**config.mk**
```make
export PLATFORM = asap7
export DESIGN_NAME = alu_sequencer
export DESIGN_NICKNAME = d
export VERILOG_FILES = /design/src/rtl/alu_sequencer_pkg.sv /design/src/rtl/alu_sequencer_alu.sv /design/src/rtl/alu_sequencer.sv
export SDC_FILE = /design/constraint.sdc
export NUM_CORES = 1
export LEC_CHECK = 0
export ABC_AREA = 1
export ABC_CLOCK_PERIOD_IN_PS = 760
export BUFFER_PORTS_ARGS = -buffer_cell BUFx2_ASAP7_75t_R
export CORE_UTILIZATION = 42
export CORNER = TC
export DETAILED_ROUTE_END_ITERATION = 8
export SLEW_MARGIN = 20
export SYNTH_ARGS = -nofsm -noshare
export SYNTH_HDL_FRONTEND = slang
export SYNTH_SLANG_ARGS = --single-unit
```
**constraint.sdc**
```tcl
# times in ps, capacitances in fF
create_clock -name CLK -period 760 [get_ports CLK]
set_input_delay 76 -clock CLK [delete_from_list [all_inputs] [get_ports CLK]]
set_output_delay 76 -clock CLK [all_outputs]
set_load 0.5 [all_outputs]
```
**src/rtl/alu_sequencer_pkg.sv**
```systemverilog
// Shared constants for the ALU sequencer: opcodes, ALU select codes, FSM states
// and the instruction layout.
package alu_sequencer_pkg;

  localparam logic [7:0] OP_LOADI = 8'h00;
  localparam logic [7:0] OP_MOV   = 8'h01;
  localparam logic [7:0] OP_ADD   = 8'h02;
  localparam logic [7:0] OP_SUB   = 8'h03;
  localparam logic [7:0] OP_AND   = 8'h04;
  localparam logic [7:0] OP_OR    = 8'h05;

  localparam logic [2:0] SEL_PASS = 3'b000;
  localparam logic [2:0] SEL_ADD  = 3'b001;
  localparam logic [2:0] SEL_AND  = 3'b010;
  localparam logic [2:0] SEL_OR   = 3'b011;

  typedef enum logic [1:0] {
    ST_IDLE = 2'd0,
    ST_EXEC = 2'd1,
    ST_WB   = 2'd2
  } state_e;

  typedef struct packed {
    logic [7:0] op;
    logic [7:0] dest;
    logic [7:0] src1;
    logic [7:0] src2;
  } instr_t;

  // loadi uses the low byte as an immediate, mov reads only SRC2.
  function automatic logic is_illegal(instr_t ins);
    logic bad;
    bad = (ins.op > OP_OR) || (ins.dest[7:3] != 5'd0);
    if ((ins.op != OP_LOADI) && (ins.op <= OP_OR)) begin
      if (ins.src2[7:3] != 5'd0) bad = 1'b1;
      if ((ins.op != OP_MOV) && (ins.src1[7:3] != 5'd0)) bad = 1'b1;
    end
    return bad;
  endfunction

endpackage

```
**src/rtl/alu_sequencer_alu.sv**
```systemverilog
// 8-bit combinational ALU: pass DATA2, add, and, or. Results wrap modulo 256.
module alu_sequencer_alu
  import alu_sequencer_pkg::*;
(
  input  logic [7:0] DATA1,
  input  logic [7:0] DATA2,
  input  logic [2:0] SELECT,
  output logic [7:0] RESULT
);

  always_comb begin
    RESULT = 8'h00;
    case (SELECT)
      SEL_PASS: RESULT = DATA2;
      SEL_ADD:  RESULT = DATA1 + DATA2;
      SEL_AND:  RESULT = DATA1 & DATA2;
      SEL_OR:   RESULT = DATA1 | DATA2;
      default:  RESULT = 8'h00;
    endcase
  end

endmodule

```
**src/rtl/alu_sequencer.sv**
```systemverilog
// Three-state instruction sequencer driving an 8-bit ALU and an 8-entry
// register file; one instruction every three cycles.
module alu_sequencer
  import alu_sequencer_pkg::*;
#(
  parameter int NUM_REGS = 8
) (
  input  logic        CLK,
  input  logic        RESET,
  input  logic [31:0] INSTR,
  input  logic        INSTR_VALID,
  output logic        INSTR_READY,
  output logic        WB_VALID,
  output logic [2:0]  WB_ADDR,
  output logic [7:0]  WB_DATA,
  output logic        ERROR,
  output logic        BUSY,
  output logic [7:0]  INSTR_COUNT
);

  state_e     state_q, state_d;
  instr_t     instr_q;
  logic [7:0] regs_q [NUM_REGS];
  logic       ready_en_q;
  logic       illegal_q;
  logic [2:0] wb_addr_q;
  logic [7:0] wb_data_q;
  logic [7:0] count_q;

  logic [7:0] rs1, rs2;
  logic [7:0] alu_data1, alu_data2, alu_result;
  logic [2:0] alu_sel;
  logic       exec_illegal;
  logic       handshake;

  assign rs1          = regs_q[instr_q.src1[2:0]];
  assign rs2          = regs_q[instr_q.src2[2:0]];
  assign exec_illegal = is_illegal(instr_q);
  assign handshake    = INSTR_VALID && INSTR_READY;

  always_ff @(posedge CLK or posedge RESET) begin
    if (RESET) state_q <= ST_IDLE;
    else       state_q <= state_d;
  end

  always_comb begin
    state_d = state_q;
    case (state_q)
      ST_IDLE: if (handshake) state_d = ST_EXEC;
      ST_EXEC: state_d = ST_WB;
      ST_WB:   state_d = ST_IDLE;
      default: state_d = ST_IDLE;
    endcase
  end

  // ready_en_q keeps INSTR_READY low until the first edge after reset releases.
  always_comb begin
    INSTR_READY = (state_q == ST_IDLE) && ready_en_q;
    BUSY        = (state_q != ST_IDLE);
    WB_VALID    = (state_q == ST_WB) && !illegal_q;
    ERROR       = (state_q == ST_WB) && illegal_q;
  end

  always_comb begin
    alu_sel   = SEL_PASS;
    alu_data1 = rs1;
    alu_data2 = 8'h00;
    case (instr_q.op)
      OP_LOADI: alu_data2 = instr_q.src2;
      OP_MOV:   alu_data2 = rs2;
      OP_ADD:   begin alu_sel = SEL_ADD; alu_data2 = rs2;          end
      OP_SUB:   begin alu_sel = SEL_ADD; alu_data2 = ~rs2 + 8'd1;  end
      OP_AND:   begin alu_sel = SEL_AND; alu_data2 = rs2;          end
      OP_OR:    begin alu_sel = SEL_OR;  alu_data2 = rs2;          end
      default:  alu_data2 = 8'h00;
    endcase
  end

  alu_sequencer_alu u_alu (
    .DATA1  (alu_data1),
    .DATA2  (alu_data2),
    .SELECT (alu_sel),
    .RESULT (alu_result)
  );

  // The WB outputs are loaded when a legal result leaves EXEC and otherwise hold.
  always_ff @(posedge CLK or posedge RESET) begin
    if (RESET) begin
      ready_en_q <= 1'b0;
      instr_q    <= '0;
      illegal_q  <= 1'b0;
      wb_addr_q  <= 3'd0;
      wb_data_q  <= 8'h00;
      count_q    <= 8'h00;
      for (int i = 0; i < NUM_REGS; i++) regs_q[i] <= 8'h00;
    end else begin
      ready_en_q <= 1'b1;
      if (handshake) instr_q <= INSTR;
      if (state_q == ST_EXEC) begin
        illegal_q <= exec_illegal;
        if (!exec_illegal) begin
          wb_addr_q <= instr_q.dest[2:0];
          wb_data_q <= alu_result;
        end
      end
      if (WB_VALID) begin
        regs_q[wb_addr_q] <= wb_data_q;
        count_q           <= count_q + 8'd1;
      end
    end
  end

  assign WB_ADDR     = wb_addr_q;
  assign WB_DATA     = wb_data_q;
  assign INSTR_COUNT = count_q;

endmodule

```
==> flow_metrics.env, run 1 <==
export IMPL_synth_ff_type="DFFASRHQNx1"
export IMPL_share_comb_of_total_power_pct=34.4
export IMPL_rr_endpoint="WB_DATA[7]"
export IMPL_wl_per_cell_um=2.27
export IMPL_ys_seq_area_share_pct=39.1
export IMPL_slew_violations=0
export IMPL_area_delta_synth_final_pct=12.8
export IMPL_top_layer="M5"
export IMPL_clock_skew_ps=5.89
export IMPL_routed_wl_m3_mm=1.29
export IMPL_antenna_left=0
export IMPL_cts_resized=0
export IMPL_setup_tns_ps=0
export IMPL_io_buffers=57
export IMPL_critPathLaunchType="flop"
export IMPL_drc=0
export IMPL_ys_types=35
export IMPL_startpoint="instr_q[0]"
export IMPL_r2r_cells=18
export IMPL_period_share_pct=80.3
export IMPL_synth_area_um2=115
export IMPL_grt_pass1_wl_mm=4.11
export IMPL_switching_share_pct=38.7
export IMPL_clock_sinks=119
export IMPL_cts_tree="built"
export IMPL_worst_setup_hold_path_clk_slew_ps=14
export IMPL_hpwl_mm=1.81
export IMPL_start_util_pct=42.4
export IMPL_cap_violations=0
export IMPL_syn_avg_cell_area_um2=0.130
export IMPL_timing_rr_start="instr_q[0]"
export IMPL_final_cell_mix="AO21x1, TIEHIx1, DFFASRHQNx1"
export IMPL_netlist_instances=885
export IMPL_p_int_mw=0.337
export IMPL_finalHoldViolCount=0
export IMPL_switchingPower_mw=0.213
export IMPL_num_vias=8375
export IMPL_ctsHoldBuffers=0
export IMPL_drive_above_1_share_pct=21.4
export IMPL_dieArea_um2=345
export IMPL_end_kind="flop"
export IMPL_final_setup_viol_count=0
export IMPL_finalCriticalPeriod_ps=610
export IMPL_htreeDepth=4
export IMPL_fmax_mhz=1640
export IMPL_std_cell_rows=61
export IMPL_cts_made_buffers=17
export IMPL_worst_slew_pin_slew_ps=212
export IMPL_seqPwrFrac_pct=27.7
export IMPL_root_buffer="BUFx4"
export IMPL_final_cell_area_um2=130
export IMPL_clk_path_buf_depth=2
export IMPL_cp_max_fo=45
export IMPL_layout_commonest_cell="AO21x1"
export IMPL_irDropWorstVdd_mv=1.92
export IMPL_ios=58
export IMPL_finalPower_mw=0.550
export IMPL_critPathArrivalTime_ps=673
export IMPL_gr_total_overflow=0
export IMPL_route_m4_wl_um=219
export IMPL_grt_pass1_vias=7625
export IMPL_place_congestion=0.568
export IMPL_insertion_delay_ps=86
export IMPL_yosys_warnings=1
export IMPL_crit_type="reg -> reg"
export IMPL_status="finished, final reports clean"
export IMPL_viasPerCell=7.15
export IMPL_slew_headroom_pct=33.8
export IMPL_placed_area_um2=124
export IMPL_antennaDiodeCount=0
export IMPL_first_pass_iters=3
export IMPL_rsz0062_at_grt="false"
export IMPL_cts_setup_buffers=0
export IMPL_drt_initial_drc_count=205
export IMPL_leakagePower_nw=99.2
export IMPL_drt_m2_wl_mm=1.09
export IMPL_p_clk_share_pct=37.9
export IMPL_hold_ws_ps=8.83
export IMPL_finalNetCount=1074
export IMPL_die_x_um=18.6
export IMPL_async_reset_ff_share_pct=100
export IMPL_core_area_um2=272
export IMPL_final_core_util_pct=47.8
export IMPL_r2r_slack_ps=150
export IMPL_hold_class="in -> async"
export IMPL_grt_max_degree=120
export IMPL_cp_required_ps=823
export IMPL_ys_seq_elements=119
export IMPL_die_h_um=18.6
export IMPL_grt_use_total_pct=9.58
export IMPL_wl_mm=2.66
export IMPL_p_per_area_nw_per_um2=4230
[cells by family (layout without fill, tap and decap cells)]
| family | count (synthesis) | count (layout) | synth area share, % |
|---|---|---|---|
| XOR/XNOR | 12 | 12 | 1.68 |
| AO/OA/AOI/OAI | 332 | 332 | 29.1 |
| flip-flops | 119 | 119 | 39.1 |
| AND/OR/NAND/NOR | 266 | 266 | 21.5 |
| other | 1 | 120 | 0.0379 |
| buffers and inverters | 153 | 199 | 8.23 |
| adder cells (fa/ha/maj) | 2 | 2 | 0.354 |
[synth_stat cells, types with 3 or more instances]
library cell / number / share of area [%]
NOR2x2: 11 / 1.4
DFFASRHQNx1: 119 / 39
NAND2x1: 109 / 8.3
OR3x1: 8 / 0.61
AOI21x1: 50 / 5.1
BUFx12f: 4 / 0.91
AOI22x1: 8 / 1.0
INVx2: 3 / 0.15
BUFx2: 39 / 2.5
INVx1: 95 / 3.6
OAI22x1: 3 / 0.38
AND2x2: 18 / 1.4
OA21x2: 71 / 6.3
XOR2x2: 10 / 1.4
BUFx3: 6 / 0.46
AND3x1: 31 / 2.4
NOR2x1: 73 / 5.5
AND5x1: 3 / 0.30
NAND2x2: 6 / 0.76
OAI21x1: 41 / 4.1
AO21x1: 154 / 12
AO32x1: 3 / 0.30
AND4x1: 3 / 0.27
[power groups by stage]
stage               combinational (mW)  clock, mW  sequential, mW
floorplan                        0.175          0           0.151
global placement                 0.186          0           0.155
detailed placement               0.187          0           0.155
CTS                              0.188      0.210           0.152
global route                     0.199      0.217           0.153
finish                           0.189      0.208           0.152
[final cells by class]
class	instances	area, um2
clock buffers	23	4.43
multi-input cells	612	60.7
inverters	100	4.58
repair buffers	67	5.79
flip-flops and latches	119	45.1
tie cells	120	5.25
clock inverters	9	0.744
well taps	122	3.56
fillers	1503	142
[worst max-delay path: stages, from the launching register on]
cell,delay [ps]
DFFASRHQNx1,80
BUFx3,69
NOR2x1,44
OAI21x1,23
AOI21x1,17
NOR2x2,23
NAND2x2,20
AO32x1,32
AO21x1,35
FAx1,33
INVx1,20
FAx1,25
INVx1,21
OAI21x1,14
AOI21x1,19
AND2x2,27
OAI21x1,13
NAND2x1,12
AOI21x1,13
[per-stage QoR]
stage                     setup slack, ps  std cells
after floorplan                       279       1004
after global placement                184       1138
after detailed placement              174       1138
after CTS                             175       1170
after global routing                  137       1172
final                                 150       1172
[worst max path at each step]
| stage | end | slack, ps | cells past startpoint |
|---|---|---|---|
| after floorplan | WB_DATA[7] | 279 | 22 |
| after global placement | WB_DATA[7] | 184 | 18 |
| after detailed placement | WB_DATA[7] | 174 | 18 |
| after CTS | WB_DATA[7] | 175 | 18 |
| after global routing | WB_DATA[7] | 137 | 18 |
| final | WB_DATA[7] | 150 | 18 |
[registers in the layout, indices dropped and copies added (netlist names)]
| signal | cells |
|---|---|
| WB_ADDR | 3 |
| illegal_q | 1 |
| INSTR_COUNT | 8 |
| regs_q | 64 |
| state_q | 2 |
| instr_q | 32 |
| ready_en_q | 1 |
| WB_DATA | 8 |
[metal layers]
metal | GRT usage, % | vias to the layer above
M1 | - | 3100
M2 | 23.5 | 4785
M3 | 18.9 | 432
M4 | 2.52 | 58
M5 | 2.18 | 0
M6 | 0 | 0
M7 | 0 | -
No activity file was read; power rests on OpenSTA's default activity.
==> run 2: changes to the inputs <==
--- a/config.mk
+++ b/config.mk
@@ -6,7 +6,7 @@
 export NUM_CORES = 1
 export LEC_CHECK = 0
 export ABC_AREA = 1
-export ABC_CLOCK_PERIOD_IN_PS = 760
+export ABC_CLOCK_PERIOD_IN_PS = 620
 export BUFFER_PORTS_ARGS = -buffer_cell BUFx2_ASAP7_75t_R
 export CORE_UTILIZATION = 42
 export CORNER = TC
==> constraint.sdc (replaced) <==
# times in ps, capacitances in fF
create_clock -name CLK -period 620 [get_ports CLK]
set_input_delay 62 -clock CLK [delete_from_list [all_inputs] [get_ports CLK]]
set_output_delay 62 -clock CLK [all_outputs]
set_load 0.5 [all_outputs]
==> flow_metrics.env, run 2 (synthesis results as in run 1) <==
export IMPL_fmax_mhz=1860
export IMPL_htreeDepth=4
export IMPL_p_per_area_nw_per_um2=5160
export IMPL_finalHoldViolCount=0
export IMPL_leakagePower_nw=99.1
export IMPL_cap_violations=0
export IMPL_worst_slew_pin_slew_ps=192
export IMPL_route_m4_wl_um=214
export IMPL_drt_initial_drc_count=179
export IMPL_cts_resized=0
export IMPL_core_area_um2=272
export IMPL_clk_path_buf_depth=2
export IMPL_start_util_pct=42.4
export IMPL_die_h_um=18.6
export IMPL_root_buffer="BUFx4"
export IMPL_hpwl_mm=1.86
export IMPL_path_buf_inv=4
export IMPL_grt_pass1_wl_mm=4.00
export IMPL_first_pass_iters=4
export IMPL_end_kind="flop"
export IMPL_insertion_delay_ps=86
export IMPL_cp_required_ps=684
export IMPL_largest_reg_flops=64
export IMPL_place_congestion=0.577
export IMPL_slew_violations=0
export IMPL_antenna_left=0
export IMPL_final_cell_mix="AO21x1, TIEHIx1, DFFASRHQNx1"
export IMPL_worst_setup_hold_path_clk_slew_ps=15
export IMPL_cp_max_fo=45
export IMPL_hold_class="in -> async"
export IMPL_critPathLaunchType="flop"
export IMPL_clock_sinks=119
export IMPL_io_buffers=57
export IMPL_rsz0062_at_grt="false"
export IMPL_drive_above_1_share_pct=22.5
export IMPL_ios=58
export IMPL_final_setup_viol_count=0
export IMPL_critPathArrivalTime_ps=600
export IMPL_viasPerCell=7.02
export IMPL_cts_tree="built"
export IMPL_crit_chain="BUFx6f > NOR2x1 > INVx1 > AOI21x1 > OAI21x1 > NAND2x1 > NAND2x1 > AO32x1 > AO21x1 > FAx1 > INVx1 > FAx1 > INVx1 > OAI21x1 > AOI21x1 > AND2x2 > OAI21x1 > NAND2x1 > AOI21x1"
export IMPL_cts_made_buffers=17
export IMPL_registers_top_by_ff_count="regs_q"
export IMPL_die_x_um=18.6
export IMPL_wl_mm=2.60
export IMPL_finalNetCount=1089
export IMPL_finalCriticalPeriod_ps=536
export IMPL_antennaDiodeCount=0
export IMPL_dieArea_um2=345
export IMPL_routed_wl_m3_mm=1.25
export IMPL_slowest_delay_ps=84
export IMPL_final_cells=1187
export IMPL_path_delay_family="compound AO/OA/AOI/OAI gates"
export IMPL_final_core_util_pct=48.0
export IMPL_std_cell_rows=61
export IMPL_grt_pass1_vias=7482
export IMPL_slew_headroom_pct=40.1
export IMPL_area_delta_synth_final_pct=13.3
export IMPL_setup_tns_ps=0
export IMPL_drt_m2_wl_mm=1.08
export IMPL_wl_per_cell_um=2.19
export IMPL_grt_max_degree=68
export IMPL_period_share_pct=86.5
export IMPL_crit_type="reg -> reg"
export IMPL_layout_commonest_cell="AO21x1"
export IMPL_clock_skew_ps=6.79
export IMPL_grt_use_total_pct=9.31
export IMPL_num_vias=8335
export IMPL_place_inst=1139
export IMPL_hold_ws_ps=1.22
export IMPL_irDropWorstVdd_mv=2.14
export IMPL_largestRegisters="regs_q x64, instr_q x32"
export IMPL_drc=0
export IMPL_gr_total_overflow=0
export IMPL_status="finished, final reports clean"
export IMPL_cp_slowest_cell="DFFASRHQNx1"
## run 2: final cells by class
| type | count | area, um2 |
|---|---|---|
| Clock buffer | 21 | 4.16 |
| Clock inverter | 11 | 1.06 |
| Fill cell | 1511 | 142 |
| Inverter | 100 | 4.58 |
| Multi-Input combinational cell | 612 | 60.7 |
| Sequential cell | 119 | 45.1 |
| Tap cell | 122 | 3.56 |
| Tie cell | 120 | 5.25 |
| Timing Repair Buffer | 82 | 6.23 |
## run 2: report_power, final
part / internal, mW / switching [mW] / leakage, nW / total [mW]
registers: 0.169 / 0.0175 / 17.9 / 0.187
clock network: 0.148 / 0.108 / 7.49 / 0.256
logic: 0.0908 / 0.140 / 73.7 / 0.231
total: 0.408 / 0.266 / 99.1 / 0.674
## run 2: what timing repair did
action,CTS,global route
hold endpoints to repair,16,0
hold buffers,16,0
setup buffers,0,0
## run 2: stage by stage
| stage | instance area [um2] | setup WS (ps) | power (mW) |
|---|---|---|---|
| after floorplan | 121 | 139 | 0.399 |
| after detailed placement | 124 | 87.4 | 0.420 |
| after global placement | 124 | 90.1 | 0.418 |
| after global routing | 131 | 59.4 | 0.698 |
| after CTS | 131 | 87.4 | 0.678 |
| final | 131 | 83.7 | 0.674 |
## run 2: per-layer routing
metal	vias up	GRT usage [%]	part of all wire (%)
M5	0	2.08	2.1
M6	0	0	0
M7	-	0	0
M4	49	2.33	8.2
M3	430	18.1	48
M2	4728	23.3	42
M1	3128	-	-
## run 2: path summary, 6_finish.rpt
check | from | endpoint | slack [ps] | cells past startpoint
min in group CLK | INSTR[18] | instr_q[18] | 8 | 3
min | RESET | regs_q[36] | 1 | 2
max | instr_q[0] | WB_DATA[7] | 84 | 19
max reg2reg | instr_q[0] | WB_DATA[7] | 84 | 19
min reg2reg | WB_DATA[4] | WB_DATA[4] | 68 | 1
max in group asynchronous | RESET | INSTR_COUNT[6] | 474 | 3
==> run 3: changes to the inputs <==
--- a/config.mk
+++ b/config.mk
@@ -8,6 +8,7 @@
 export ABC_AREA = 1
 export ABC_CLOCK_PERIOD_IN_PS = 620
 export BUFFER_PORTS_ARGS = -buffer_cell BUFx2_ASAP7_75t_R
+export CORE_ASPECT_RATIO = 2
 export CORE_UTILIZATION = 42
 export CORNER = TC
 export DETAILED_ROUTE_END_ITERATION = 8
==> flow_metrics.env, run 3 (synthesis results as in run 1) <==
export IMPL_clock_sinks=119
export IMPL_registers_top_by_ff_count="regs_q"
export IMPL_wl_per_cell_um=2.24
export IMPL_drc=0
export IMPL_finalNetCount=1083
export IMPL_final_cells=1230
export IMPL_final_cell_area_um2=134
export IMPL_cts_made_buffers=17
export IMPL_io_buffers=57
export IMPL_largestRegisters="regs_q x64, instr_q x32"
export IMPL_p_per_area_nw_per_um2=5690
export IMPL_grt_use_total_pct=9.86
export IMPL_cap_violations=0
export IMPL_finalCriticalPeriod_ps=553
export IMPL_antennaDiodeCount=0
export IMPL_clk_path_buf_depth=2
export IMPL_final_setup_viol_count=0
export IMPL_critPathLaunchType="flop"
export IMPL_p_clk_share_pct=44.6
export IMPL_dieArea_um2=349
export IMPL_grt_max_degree=77
export IMPL_drive_above_1_share_pct=22.0
export IMPL_largest_reg_flops=64
export IMPL_end_kind="flop"
export IMPL_layout_commonest_cell="AO21x1"
export IMPL_die_h_um=25.4
export IMPL_crit_type="reg -> reg"
export IMPL_leakagePower_nw=102
export IMPL_core_area_um2=271
export IMPL_cp_required_ps=675
export IMPL_final_cell_mix="AO21x1, TIEHIx1, DFFASRHQNx1"
export IMPL_cts_setup_buffers=0
export IMPL_rsz0062_at_grt="false"
export IMPL_crit_chain="INVx3 > AOI21x1 > OAI21x1 > NAND2x1 > NAND2x1 > AO32x1 > AO21x1 > FAx1 > INVx1 > FAx1 > INVx1 > OAI21x1 > AOI21x1 > AND2x2 > OAI21x1 > NAND2x1 > AOI21x1"
export IMPL_switchingPower_mw=0.272
export IMPL_wl_mm=2.75
export IMPL_place_inst=1189
export IMPL_slew_violations=0
export IMPL_switching_share_pct=35.8
export IMPL_finalHoldViolCount=0
export IMPL_cts_resized=0
export IMPL_ctsHoldBuffers=7
export IMPL_cts_tree="built"
export IMPL_hold_class="in -> reg"
export IMPL_slew_headroom_pct=42.8
export IMPL_critPathArrivalTime_ps=609
export IMPL_irDropWorstVdd_mv=2.49
export IMPL_std_cell_rows=86
export IMPL_worst_setup_hold_path_clk_slew_ps=12
export IMPL_seqPwrFrac_pct=24.6
export IMPL_grt_pass1_vias=7769
export IMPL_root_buffer="BUFx8"
export IMPL_hpwl_mm=2.06
export IMPL_finalPower_mw=0.760
export IMPL_status="finished, final reports clean"
export IMPL_antenna_left=0
export IMPL_insertion_delay_ps=84
export IMPL_slowest_delay_ps=120
export IMPL_cp_max_fo=15
export IMPL_die_x_um=13.7
export IMPL_gr_total_overflow=0
export IMPL_share_comb_of_total_power_pct=30.8
export IMPL_grt_pass1_wl_mm=4.20
export IMPL_clock_skew_ps=11.0
export IMPL_placed_area_um2=126
export IMPL_first_pass_iters=4
export IMPL_num_vias=8180
export IMPL_place_congestion=0.587
export IMPL_period_share_pct=89.2
export IMPL_cp_slowest_cell="DFFASRHQNx1"
export IMPL_p_int_mw=0.488
export IMPL_ios=58
export IMPL_nFillCells=1529
export IMPL_viasPerCell=6.65
export IMPL_area_delta_synth_final_pct=15.9
export IMPL_setup_tns_ps=0
export IMPL_drt_initial_drc_count=128
export IMPL_start_util_pct=42.6
export IMPL_worst_slew_pin_slew_ps=183
export IMPL_fmax_mhz=1810
export IMPL_htreeDepth=4
## run 3: cell types whose count changed in the layout (fill, tap and decap cells not counted)
cell	delta
BUFx10	-18
BUFx16f	+16
BUFx2	-4
BUFx3	-1
BUFx4	-1
BUFx6f	+1
BUFx8	+6
INVx4	-1
INVx5	-2
INVx6	-3
## run 3: critical path, delay by kind of cell, from the launching register on
family | cells | cell delay, ps
compound gates | 8 | 164
fa+ha+maj | 2 | 56
buf+inv | 3 | 98
flops | 1 | 120
simple gates | 4 | 88
## run 3: final cells by class
cell class                      instances  area [um2]  share of cell area, %
Multi-Input combinational cell        612        60.7                   45.4
Sequential cell                       119        45.1                   33.8
Clock buffer                           26        6.71                   5.02
Timing Repair Buffer                   76        5.85                   4.38
Tie cell                              120        5.25                   3.93
Tap cell                              172        5.02                   3.75
Inverter                              100        4.58                   3.43
Clock inverter                          5       0.423                  0.316
## run 3: final timing paths
| check | depth (start not counted) | slack, ps | startpoint | end |
|---|---|---|---|---|
| setup / recovery | 17 | 67 | instr_q[1] | WB_DATA[7] |
| hold / removal | 2 | 4 | INSTR[22] | instr_q[22] |
| setup reg to reg | 17 | 67 | instr_q[1] | WB_DATA[7] |
| hold reg to reg | 1 | 61 | WB_DATA[4] | WB_DATA[4] |
| max in group asynchronous | 3 | 467 | RESET | regs_q[48] |
| min in group asynchronous | 2 | 7 | RESET | regs_q[11] |
## run 3: metrics by stage
stage	hold slack (ps)	util [%]	setup WS, ps
4_1_cts	0.0701	49.3	68.9
3_5_place_dp	60.2	46.4	67.9
5_1_grt	0.505	49.3	45.7
3_3_place_gp	60.0	46.4	73.4
2_1_floorplan	56.4	-	139
6_report	3.98	49.3	66.7
## run 3: layer usage
layer  routed length, um  GRT usage [%]
M7                     0              0
M6                     0              0
M5                    73           2.97
M4                   152           2.44
M3                  1650           24.3
M2                   882           17.6
## run 3: power by group through the flow
stage,logic (mW),clock network [mW],registers [mW]
floorplan,0.214,0,0.185
global placement,0.232,0,0.190
detailed placement,0.233,0,0.190
CTS,0.234,0.342,0.187
global route,0.245,0.349,0.188
finish,0.234,0.338,0.187
